File: config.mk
export PLATFORM = ihp-sg13g2
export DESIGN_NAME = debug_loader
export DESIGN_NICKNAME = d
export VERILOG_FILES = /design/src/rtl/debug_loader.sv
export SDC_FILE = /design/constraint.sdc
export NUM_CORES = 1
export LEC_CHECK = 0
export ABC_AREA = 0
export BUFFER_PORTS_ARGS = -buffer_cell sg13g2_buf_2
export CAP_MARGIN = 0
export CORE_MARGIN = 20
export CORE_UTILIZATION = 39
export DETAILED_ROUTE_END_ITERATION = 10
export PLACE_DENSITY = 0.64
export SYNTH_ARGS = -nofsm -noshare
export SYNTH_HDL_FRONTEND = slang
export SYNTH_SLANG_ARGS = --single-unit
File: constraint.sdc
create_clock -name clk -period 4.3 [get_ports clk]
set_clock_uncertainty 0.2 [all_clocks]
set_input_delay 0.645 -clock clk [delete_from_list [all_inputs] [get_ports clk]]
set_output_delay 0.645 -clock clk [all_outputs]
set_load 0.02 [all_outputs]
File: src/rtl/debug_loader.sv
// debug_loader: takes a 2-byte word-count header and little-endian 32-bit words from the
// debug UART and writes them into program memory. The CPU is stalled for the whole load.
module debug_loader #(
  parameter int ADDR_W  = 11,
  parameter int TIMEOUT = 1000000
) (
  input  logic              clk,
  input  logic              rst,
  input  logic              start,
  input  logic [7:0]        rx_data,
  input  logic              rx_valid,
  output logic              rx_ready,
  output logic [ADDR_W-1:0] mem_address,
  output logic [31:0]       mem_data1,
  output logic [31:0]       mem_data2,
  output logic              mem_web,
  output logic              cpu_stall,
  output logic              busy,
  output logic              done,
  output logic              error
);

  localparam logic [2:0] S_IDLE  = 3'd0;
  localparam logic [2:0] S_HDR0  = 3'd1;
  localparam logic [2:0] S_HDR1  = 3'd2;
  localparam logic [2:0] S_DATA  = 3'd3;
  localparam logic [2:0] S_WRITE = 3'd4;
  localparam logic [2:0] S_DONE  = 3'd5;
  localparam logic [2:0] S_ERROR = 3'd6;

  localparam int CW = ADDR_W + 1;
  localparam int TW = (TIMEOUT > 1) ? $clog2(TIMEOUT + 1) : 1;
  localparam logic [TW-1:0] T_LIMIT   = TW'(TIMEOUT - 1);
  localparam logic [16:0]   MAX_WORDS = 17'd1 << ADDR_W;
  localparam logic [CW-1:0] IDX_ONE   = CW'(1);

  logic [2:0]    state;
  logic [7:0]    count_lo;
  logic [CW-1:0] word_count;
  logic [CW-1:0] word_idx;
  logic [1:0]    byte_idx;
  logic [23:0]   word_buf;
  logic [TW-1:0] tcnt;
  logic          xfer;
  logic          bad_count;

  // rx_ready is already high exactly in the byte-accepting states
  assign xfer      = rx_valid && rx_ready;
  assign bad_count = ({1'b0, rx_data, count_lo} == 17'd0) ||
                     ({1'b0, rx_data, count_lo} > MAX_WORDS);
  assign mem_data2 = 32'h0;
  assign cpu_stall = busy;

  always_ff @(posedge clk or posedge rst) begin
    if (rst) begin
      state       <= S_IDLE;
      count_lo    <= 8'h0;
      word_count  <= '0;
      word_idx    <= '0;
      byte_idx    <= 2'd0;
      word_buf    <= 24'h0;
      tcnt        <= '0;
      rx_ready    <= 1'b0;
      mem_address <= '0;
      mem_data1   <= 32'h0;
      mem_web     <= 1'b1;
      busy        <= 1'b0;
      done        <= 1'b0;
      error       <= 1'b0;
    end else begin
      mem_web <= 1'b1;
      case (state)
        S_IDLE, S_DONE, S_ERROR: begin
          if (start) begin
            state    <= S_HDR0;
            done     <= 1'b0;
            error    <= 1'b0;
            byte_idx <= 2'd0;
            word_idx <= '0;
            tcnt     <= '0;
            busy     <= 1'b1;
            rx_ready <= 1'b1;
          end
        end
        S_HDR0, S_HDR1, S_DATA: begin
          if (xfer) begin
            tcnt <= '0;
            if (state == S_HDR0) begin
              count_lo <= rx_data;
              state    <= S_HDR1;
            end else if (state == S_HDR1) begin
              if (bad_count) begin
                state    <= S_ERROR;
                error    <= 1'b1;
                busy     <= 1'b0;
                rx_ready <= 1'b0;
              end else begin
                word_count <= CW'({rx_data, count_lo});
                state      <= S_DATA;
              end
            end else begin
              byte_idx <= byte_idx + 2'd1;
              word_buf <= {rx_data, word_buf[23:8]};
              // Fourth byte goes straight into the write data register
              if (byte_idx == 2'd3) begin
                state       <= S_WRITE;
                mem_web     <= 1'b0;
                mem_address <= word_idx[ADDR_W-1:0];
                mem_data1   <= {rx_data, word_buf};
                rx_ready    <= 1'b0;
              end
            end
          end else if (tcnt == T_LIMIT) begin
            state    <= S_ERROR;
            error    <= 1'b1;
            busy     <= 1'b0;
            rx_ready <= 1'b0;
          end else begin
            tcnt <= tcnt + 1'b1;
          end
        end
        S_WRITE: begin
          word_idx <= word_idx + IDX_ONE;
          tcnt     <= '0;
          if (word_idx + IDX_ONE == word_count) begin
            state <= S_DONE;
            done  <= 1'b1;
            busy  <= 1'b0;
          end else begin
            state    <= S_DATA;
            rx_ready <= 1'b1;
          end
        end
        default: begin
          state    <= S_IDLE;
          busy     <= 1'b0;
          rx_ready <= 1'b0;
        end
      endcase
    end
  end

endmodule

== Yosys cells after proc, flatten, opt, wreduce, memory -nomap -nowiden ==
Index checks and enable logic that the tools add are counted.
Cells by class
  $mul: 0
  reduce and logical (&&, ||, !) cells: 21
  shifts and indexed selects: 0
  add/sub/neg operators: 3
  muxes and demuxes: 48
  bitwise logic cells: 3
  equality and inequality tests: 23
  order comparisons: 1
  div/mod/pow operators: 0
Operators by type and width (number)
  20-bit 2-to-1 mux: 3
  20-bit one-hot mux with 3 select lines: 1
  1-bit 2-to-1 mux: 24
  3-bit 2-to-1 mux: 8
  12-bit one-hot mux with 2 select lines: 1
  20-bit by 1-bit adder with 20-bit output (second input constant): 1
  20-bit == test (second input constant): 1
  6-bit AND reduction: 3
  16-bit by 12-bit > comparator with 1-bit output (second input constant): 1
  16-bit zero test: 1
  3-bit != test (second input constant): 5
  5-bit AND reduction: 3
  12-bit by 1-bit adder with 12-bit output (second input constant): 1
  12-bit == test: 1
  12-bit 2-to-1 mux: 1
  2-bit != test (second input constant): 6
  3-bit AND reduction: 4
  3-bit == test (second input constant): 3
  3-bit one-hot mux with 3 select lines: 1
  2-bit 2-to-1 mux: 4
  4-bit != test (second input constant): 2
  3-bit by 2-bit == test with 1-bit output (second input constant): 2
  1-bit one-hot mux with 3 select lines: 2
  3-bit OR reduction: 2
  14 further kinds: 18
Word-level totals
  input bits: 12
  latch bits: 0
  memory bits (writable): 0
  memories kept: 0
  ROM bits: 0
  word-level logic and storage cells: 113
  flip-flop bits (word level): 129

== Depth between registers and ports, before layout ==
Gate-level depths: netlist of the first run.
  depth in word-level cells: 7
  depth in mapped cells: 11

== Least setup slack after synthesis of the first run ==
No wires, ideal clock.
  path type: input port to flip-flop
  start: input rx_valid
  end: register mem_data1[10]
  setup slack: 2.386 ns
  required time: 3.981 ns
  buffers on the path: 4
  stages on the path: 9
  data arrival time: 1.595 ns
  cell sequence: nand2_1 > nor2_1 > nand2_1 > buf_2 > or2_1 > buf_1 > buf_4 > buf_2 > mux2_1
On the way
  cells in the longest elaborated chain, start to end: 2
RTL lines
  from (decl): RTL line 11  | input logic rx_valid,
  1-bit logical AND: RTL line 48  | assign xfer = rx_valid && rx_ready;
  5-bit AND reduction (no line)
  to (signal assigned): RTL line 109  | mem_data1 <= {rx_data, word_buf};
  to (decl): RTL line 14  | output logic [31:0] mem_data1,
No other way between the ends.
A chain may end at the register's enable or synchronous reset.

== Final worst setup path of the first run ==
  start: register word_idx[3]
  end: register busy
On the way
  cells in the longest elaborated chain, start to end: 4
RTL lines
  from (decl): RTL line 40  | logic [CW-1:0] word_idx;
  from (signal assigned): RTL line 123  | word_idx <= word_idx + IDX_ONE;
  12-bit by 1-bit adder with 12-bit output: RTL line 125  | if (word_idx + IDX_ONE == word_count) begin
  12-bit == test: RTL line 125
  2-bit != test (no line)
  6-bit AND reduction (no line)
  to (signal assigned): RTL line 116  | busy <= 1'b0;
  to (signal assigned): RTL line 128  | busy <= 1'b0;
  to (signal assigned): RTL line 136  | busy <= 1'b0;
  to (decl): RTL line 18  | output logic busy,
No other way between the ends.

==> results_dict.tcl, run 1 <==
set metrics [dict create \
    outcome "finished, violations left" \
    failed_checks "fanout limit" \
    dp.cells 635 \
    layout_setup_ws_ps 2150 \
    clock-sinks 129 \
    grt_pass1_vias 4563 \
    drv_cap 0 \
    numCtsBuffers 49 \
    row_count 44 \
    drc_errors 0 \
    worstPathArrival_ps 2190 \
    netlist_instances 571 \
    io_pins 93 \
    syn_area_per_cell_um2 19.89 \
    grt_pass1_wl_mm 31.08 \
    clk_path_buf_depth 3 \
    hold_viol 0 \
    ys_seq_elements 129 \
    fin_setup_tns_ps 0 \
    end_kind "flop" \
    yosysTopAreaCell "dfrbpq_1" \
    antenna_found_initial 0 \
    n_tap_cell 0 \
    mappedNetlistArea_um2 11350 \
    rsz0062_at_grt "no" \
    peakVddDrop_uv 6789 \
    stdcell_count 685 \
    slowest_stage "nand4_1" \
    hold_path_class "reg2reg" \
    power.leakage_nw 1035 \
    via_count 4235 \
    grt_overflow 0 \
    core_area_um2 28340 \
    yosys_warnings 1 \
    start_util 0.4006 \
    cts_root_buf "buf_8" \
    fin_crit_ps 2150 \
    grtUsageTotal 0.06035 \
    antenna_cells 0 \
    crit_type "reg2reg" \
    synth-main-ff-cell "dfrbpq_1" \
    die_w_um 210.6 \
    path_max_fanout 7 \
    relSlewSlack 0.8169 \
    fmax_mhz 465.1 \
    fin_crit_sh 0.5000 \
    cp_slowest_stage_delay_ps 420 \
    final_cell_mix "dfrbpq_1 (129), mux2_1 (89), buf_2 (60), nor2_1 (45), buf_1 (44)" \
    final-setup-viol-count 0 \
    postCtsResizedCells 0 \
    dr.pass1.iters 4 \
    gp_congestion 0.5300 \
    yosysUniqueCellTypes 38 \
    hpwlAfterDp_mm 14.64 \
    final_nets 698 \
    synth-seq-area-share 0.5566 \
    area_growth_pct 16.54 \
    dieHeight_um 210.6 \
    drtIter0Drc 215 \
    die_area_um2 44370 \
    cts_hold_buf 0 \
    critPathLaunch "word_idx[3]$_DFFE_PP0P_" \
    seq_area_um2 6320 \
    insertion_delay_ps 370 \
    post-place-ws_ps 1859 \
    synth.area.top_cells "dfrbpq_1 (56%), mux2_1 (14%), buf_1 (3.2%), o21ai_1 (3.1%), nor2_1 (2.9%)" \
    multi_input_area_um2 4217 \
    reg2reg_depth 7 \
    wl_per_cell_um 28.40 \
    r2r_start "word_idx[3]$_DFFE_PP0P_" \
    wl_mm 19.45 \
    regToRegEndpoint "busy$_DFFE_PP0P_" \
    grt_max_degree 17 \
    whs_path_depth 2 \
    p_per_area_nw_per_um2 306.4 \
    layout_commonest_cell "dfrbpq_1" \
    htreeDepth 5 \
    clk_pin_slew_ps 20 \
    cts_tree "built" \
    cts_setup_buffers 0 \
    cp_cell_sequence "nand4_1 > nor3_2 > xnor2_1 > mux2_1 > nand4_1 > a21o_1 > a21o_1" \
    r2r_slack_ps 2150 \
    hold_start "mem_address[6]$_DFFE_PP0P_" \
    cp-start-kind "flop" \
    maxSlewViolCount 0 \
    viasPerCell 6.182 \
    worstMarginPinSlew_ps 459.1 \
    drv_fanout 1 \
    synth_top_area_frac 0.5566 \
    port-buffer-count 60 \
    worstPathRequired_ps 4340 \
    drtAntennaViolNets 0 \
    fillers 1615 \
    min_to "mem_address[6]$_DFFE_PP0P_" \
    layout-drive-gt1-share 0.1752 \
]
[report_power, final]
part / total [mW] / internal (mW) / switching, mW
logic: 0.520 / 0.224 / 0.296
registers: 1.99 / 1.89 / 0.102
clock network: 1.54 / 1.10 / 0.440
[worst max-delay path, delay by kind of cell (launching register included)]
family	cells	cell delay [ps]
and+or+nand+nor	3	980
AOI/OAI and AO/OA	2	310
DFF	1	260
xor gates and xnor gates	1	150
muxes	1	130
[stage by stage]
step	power [mW]	hold slack, ps	area [um2]	utilization
6_report	4.054	93.49	13230	0.4669
2_1_floorplan	2.424	87.54	11580	-
4_1_cts	4.075	90.57	13230	0.4669
5_1_grt	4.214	106.6	13230	0.4669
3_5_place_dp	2.525	83.60	11720	0.4136
3_3_place_gp	2.508	83.53	11720	0.4136
[synthesized netlist by cell type, types with 12 or more instances]
cell type / number
nand4_1: 14
o21ai_1: 39
mux2_1: 89
buf_1: 50
xor2_1: 18
nor2_1: 45
a21oi_1: 14
inv_1: 14
nand3_1: 16
nand2_1: 31
dfrbpq_1: 129
and2_1: 13
nor2b_1: 12
[state kept, by name, summed over array words and instances, names as in the netlist, 2 cells and up]
signal       flops
mem_data1       32
word_buf        24
tcnt            20
word_count      12
word_idx        12
mem_address     11
count_lo         8
state            3
byte_idx         2
[layer usage]
metal / up-vias / routed length, um / global-route usage
Metal5: - / 0 / 0
Metal4: 0 / 334 / 0.0003978
Metal3: 60 / 8468 / 0.09522
Metal2: 1949 / 10650 / 0.1522
Metal1: 2226 / - / -
[how the worst max path moves through the flow]
stage / end / slack, ps / cells after the start
detailed placement: mem_data1[3]$_DFFE_PP0P_ / 1860 / 9
global route: done$_DFFE_PP0P_ / 1910 / 7
global placement: mem_data1[3]$_DFFE_PP0P_ / 1890 / 9
floorplan: busy$_DFFE_PP0P_ / 1040 / 1
CTS: busy$_DFFE_PP0P_ / 2140 / 7
finish: busy$_DFFE_PP0P_ / 2150 / 7
[cells by family after synthesis]
kind of cell / share of synthesized area
other: 0.0006392
xor gates and xnor gates: 0.03452
and+or+nand+nor: 0.1355
muxes: 0.1440
DFF: 0.5566
buffers and inverters: 0.07143
AOI/OAI and AO/OA: 0.05736
[area by class of cell]
class                   instances  area share
clock buffers                  49      0.1137
clock inverters                 1   0.0004114
inverters                      16    0.006856
multi-input cells             354      0.3187
flip-flops and latches        129      0.4776
tie cells                      32     0.01755
repair buffers                104     0.06527
(Power assumes the default switching activity.)
==> run 2: changes to the inputs <==
--- a/config.mk
+++ b/config.mk
@@ -11,7 +11,7 @@
 export CORE_MARGIN = 20
 export CORE_UTILIZATION = 39
 export DETAILED_ROUTE_END_ITERATION = 10
-export PLACE_DENSITY = 0.64
+export PLACE_DENSITY = 0.66
 export SYNTH_ARGS = -nofsm -noshare
 export SYNTH_HDL_FRONTEND = slang
 export SYNTH_SLANG_ARGS = --single-unit
==> constraint.sdc (replaced) <==
create_clock -name clk -period 1.9 [get_ports clk]
set_clock_uncertainty 0.2 [all_clocks]
set_input_delay 0.285 -clock clk [delete_from_list [all_inputs] [get_ports clk]]
set_output_delay 0.285 -clock clk [all_outputs]
set_load 0.02 [all_outputs]
==> results_dict.tcl, run 2 (same netlist as run 1, synthesis figures left out) <==
set metrics [dict create \
    outcome "finished, violations left" \
    failed_checks "fanout limit" \
    r2r_start "word_idx[2]$_DFFE_PP0P_" \
    via_count 4360 \
    wl_mm 19.77 \
    cp-start-kind "flop" \
    hold_start "start" \
    layout-drive-gt1-share 0.1835 \
    viasPerCell 6.106 \
    dp.cells 652 \
    final-setup-viol-count 0 \
    top_register "mem_data1" \
    wl_per_cell_um 27.69 \
    p_sw_mw 1.913 \
    clk_pin_slew_ps 30 \
    relSlewSlack 0.8841 \
    pwr-share-comb 0.133 \
    internal-power_mw 7.314 \
    crit_type "reg2reg" \
    critPathLaunch "word_idx[2]$_DFFE_PP0P_" \
    drtIter0Drc 166 \
    clock-sinks 129 \
    clk_path_buf_depth 3 \
    cp_cell_sequence "nand4_1 > buf_2 > nor3_2 > xnor2_1 > mux2_1 > nand4_1 > buf_4 > a21o_1 > a21o_1" \
    core_area_um2 28340 \
    hpwlAfterDp_mm 14.93 \
    worstPathRequired_ps 1950 \
    p_per_area_nw_per_um2 680.0 \
    dr.pass1.iters 7 \
    fin_crit_sh 0.9322 \
    drtAntennaViolNets 0 \
    grt_pass1_vias 4649 \
    p_clk_frac 0.377 \
    stdcell_count 714 \
    p_seq_frac 0.489 \
    area_growth_pct 19.51 \
    cts_root_buf "buf_8" \
    htreeDepth 5 \
    grt_max_degree 17 \
    fin_crit_ps 1771 \
    io_pins 93 \
    port-buffer-count 60 \
    row_count 44 \
    final_nets 727 \
    n_tap_cell 0 \
    sw_frac_of_total 0.2073 \
    worstMarginPinSlew_ps 290.7 \
    peakVddDrop_uv 8125 \
    end_kind "flop" \
    drc_errors 0 \
    grt_overflow 0 \
    cp_slowest_stage_delay_ps 250 \
    largest_register_ffs 32 \
    numCtsBuffers 49 \
    die_w_um 210.6 \
    hold_viol 0 \
    grt_pass1_wl_mm 31.50 \
    reg_top3 "mem_data1 (32), word_buf (24), tcnt (20)" \
    final_cell_mix "dfrbpq_1 (129), mux2_1 (89), buf_2 (67), buf_1 (55), nor2_1 (45)" \
    fillers 1556 \
    layout_commonest_cell "dfrbpq_1" \
    dieHeight_um 210.6 \
    fmax_mhz 564.6 \
    insertion_delay_ps 370 \
    slowest_stage "dfrbpq_1" \
    gp_congestion 0.5297 \
    start_util 0.4006 \
    grtUsageTotal 0.06087 \
    fin_setup_tns_ps 0 \
    power.leakage_nw 1029 \
    drv_cap 0 \
    worstPathArrival_ps 1820 \
    die_area_um2 44370 \
    antenna_cells 0 \
    cts_tree "built" \
    drv_fanout 1 \
    maxSlewViolCount 0 \
    hold_slack_ps 37.54 \
    final_core_utilization 0.4788 \
    hold_path_class "in2reg" \
    antenna_found_initial 0 \
    rsz0062_at_grt "no" \
    path_max_fanout 7 \
]
run 2: cell type report:
cell class | instances | area [um2] | share of cell area
flip-flops and latches | 129 | 6320 | 0.4657
multi-input cells | 354 | 4217 | 0.3107
inverters | 16 | 92.53 | 0.006819
repair buffers | 133 | 1199 | 0.08838
clock buffers | 49 | 1504 | 0.1108
clock inverters | 1 | 5.443 | 0.0004011
tie cells | 32 | 232.2 | 0.01711
run 2: power by group through the flow:
stage	Clock (mW)	Combinational, mW	Sequential, mW
global placement	0	1.18	4.54
global route	3.67	1.37	4.56
CTS	3.53	1.22	4.52
detailed placement	0	1.20	4.55
finish	3.48	1.23	4.52
floorplan	0	1.01	4.46
run 2: worst paths after layout:
| kind | end | slack (ps) | depth (start not counted) |
|---|---|---|---|
| worst max-delay path | busy$_DFFE_PP0P_ | 130 | 9 |
| worst min register to register | mem_address[5]$_DFFE_PP0P_ | 90 | 2 |
| max in group asynchronous | word_buf[11]$_DFFE_PP0P_ | 960 | 4 |
| worst max register to register | busy$_DFFE_PP0P_ | 130 | 9 |
| worst min-delay path | done$_DFFE_PP0P_ | 40 | 3 |
| min in group asynchronous | busy$_DFFE_PP0P_ | 90 | 3 |
run 2: stage by stage:
stage / total power [mW] / setup WS (ps) / area (um2)
global route: 9.599 / 14.88 / 13570
finish: 9.228 / 128.8 / 13570
detailed placement: 5.750 / -3.092 / 11890
CTS: 9.272 / 84.34 / 13540
global placement: 5.717 / 64.00 / 11890
floorplan: 5.471 / 78.09 / 11580
run 2: per-layer routing:
metal,share of wire,track usage,wire (um)
Metal5,0.000051,0,1
Metal4,0.016,0.0004973,326
Metal3,0.44,0.09729,8711
Metal2,0.54,0.1518,10730
run 2: what timing repair did:
item	CTS	global route
pin swaps	0	3
gates resized for setup	0	1
cloned	0	0
hold endpoints to repair	28	0
setup endpoints to repair	2	8
hold buffers	8	0
setup buffers	1	3
run 2: critical path: cells and delay by family (launching register included):
family                    cells  cell delay [ps]
muxes                         1              130
and+or+nand+nor               3              450
AOI/OAI and AO/OA             2              220
buffers and inverters         2              270
xor gates and xnor gates      1              140
DFF                           1              250
==> run 3: changes to the inputs <==
--- a/config.mk
+++ b/config.mk
@@ -11,7 +11,7 @@
 export CORE_MARGIN = 20
 export CORE_UTILIZATION = 39
 export DETAILED_ROUTE_END_ITERATION = 10
-export PLACE_DENSITY = 0.66
+export PLACE_DENSITY = 0.72
 export SYNTH_ARGS = -nofsm -noshare
 export SYNTH_HDL_FRONTEND = slang
 export SYNTH_SLANG_ARGS = --single-unit
==> results_dict.tcl, run 3 (same netlist as run 1, synthesis figures left out) <==
set metrics [dict create \
    hold_path_class "in2reg" \
    worstMarginPinSlew_ps 305.8 \
    wl_mm 20.39 \
    fin_crit_sh 0.9337 \
    antenna_cells 0 \
    cts_root_buf "buf_8" \
    layout-drive-gt1-share 0.1832 \
    crit_type "in2reg" \
    via_count 4469 \
    start_util 0.4006 \
    numCtsBuffers 49 \
    clk_pin_slew_ps 20 \
    largest_register_ffs 32 \
    grt_max_degree 17 \
    final_nets 728 \
    cp-start-kind "input pin" \
    grtUsageTotal 0.06209 \
    total_power_mw 9.257 \
    fmax_mhz 563.7 \
    layout_commonest_cell "dfrbpq_1" \
    die_area_um2 44370 \
    grt_pass1_wl_mm 32.03 \
    core_area_um2 28340 \
    gp_congestion 0.5149 \
    port-buffer-count 60 \
    insertion_delay_ps 370 \
    hpwlAfterDp_mm 15.12 \
    drv_cap 0 \
    p_per_area_nw_per_um2 681.2 \
    fin_crit_ps 1774 \
    final_core_utilization 0.4794 \
    maxSlewViolCount 0 \
    antenna_found_initial 0 \
    wl_per_cell_um 28.52 \
    dr.pass1.iters 4 \
    fin_setup_tns_ps 0 \
    dieHeight_um 210.6 \
    worstPathRequired_ps 1930 \
    grt_overflow 0 \
    htreeDepth 5 \
    clock-sinks 129 \
    hold_viol 0 \
    end_kind "flop" \
    area_growth_pct 19.67 \
    die_w_um 210.6 \
    row_count 44 \
    drc_errors 0 \
    path_max_fanout 8 \
    cts_tree "built" \
    final-setup-viol-count 0 \
    fillers 1556 \
    io_pins 93 \
    relSlewSlack 0.8781 \
    clk_path_buf_depth 3 \
    final_cell_mix "dfrbpq_1 (129), mux2_1 (89), buf_2 (65), buf_1 (58), nor2_1 (44)" \
    grt_pass1_vias 4709 \
    worstPathArrival_ps 1810 \
    drtIter0Drc 201 \
    rsz0062_at_grt "no" \
    reg_top3 "mem_data1 (32), word_buf (24), tcnt (20)" \
    top_register "mem_data1" \
    failed_checks "fanout limit" \
    n_tap_cell 0 \
    viasPerCell 6.250 \
    outcome "finished, violations left" \
    drtAntennaViolNets 0 \
    power.leakage_nw 1026 \
    drv_fanout 1 \
    peakVddDrop_uv 16060 \
]
[run 3: cell types whose count changed in the layout (fill, tap and decap cells not counted), sizes merged]
cell | previous run | this run
buf | 174 | 175
[run 3: path summary, 6_finish.rpt]
kind	from	endpoint	cells past startpoint	slack (ps)
max	rx_data[0]	word_count[8]$_DFFE_PP0P_	9	130
max in group asynchronous	rst	word_buf[4]$_DFFE_PP0P_	4	980
min reg2reg	mem_address[5]$_DFFE_PP0P_	mem_address[5]$_DFFE_PP0P_	2	90
max reg2reg	state[0]$_DFFE_PP0P_	state[0]$_DFFE_PP0P_	9	160
min	start	done$_DFFE_PP0P_	3	50
min in group asynchronous	rst	tcnt[12]$_DFFE_PP0P_	3	80
[run 3: what timing repair did]
item,4_1_cts,5_1_grt
setup endpoints to repair,0,7
setup buffers,0,2
endpoints found under the hold margin,28,0
resized for setup,0,3
hold buffers,8,0
[run 3: cell type report]
type | count | area [um2] | share of cell area
tie | 32 | 232.2 | 0.01709
timing repair buffer | 134 | 1203 | 0.08853
sequential | 129 | 6320 | 0.4651
inverter | 16 | 92.53 | 0.006810
clock inverter | 1 | 5.443 | 0.0004006
clock buffer | 49 | 1504 | 0.1107
multi-input combinational | 354 | 4231 | 0.3114
[run 3: routing by layer]
metal / GRT usage / vias up / routed length [um]
Metal3: 0.09352 / 96 / 8605
Metal2: 0.1621 / 2078 / 11180
Metal4: 0.0005967 / 0 / 611
Metal1: - / 2295 / -
Metal5: 0 / - / 0
[run 3: critical path, cell delays in order]
cell	delay [ps]
dlygate4sd3_1	370
buf_2	110
nor3_1	120
nand3_1	120
xor2_1	160
nand4_1	190
buf_2	150
buf_2	140
mux2_1	160
[run 3: where the power goes]
| part | internal, mW | switching (mW) | total, mW |
|---|---|---|---|
| sequential | 4.28 | 0.224 | 4.50 |
| combinational | 0.561 | 0.704 | 1.26 |
| clock | 2.49 | 1.00 | 3.49 |
| total | 7.33 | 1.93 | 9.26 |
[run 3: metrics by stage]
step                      instances  worst slack [ps]  area, um2  hold slack [ps]
after floorplan                 602             78.09      11580            87.54
after global placement          655             167.5      11920            79.40
after detailed placement        655             88.60      11920            83.02
after CTS                       713             51.41      13560            35.96
after global routing            715             7.557      13590            79.72
final                           715             126.0      13590            52.42
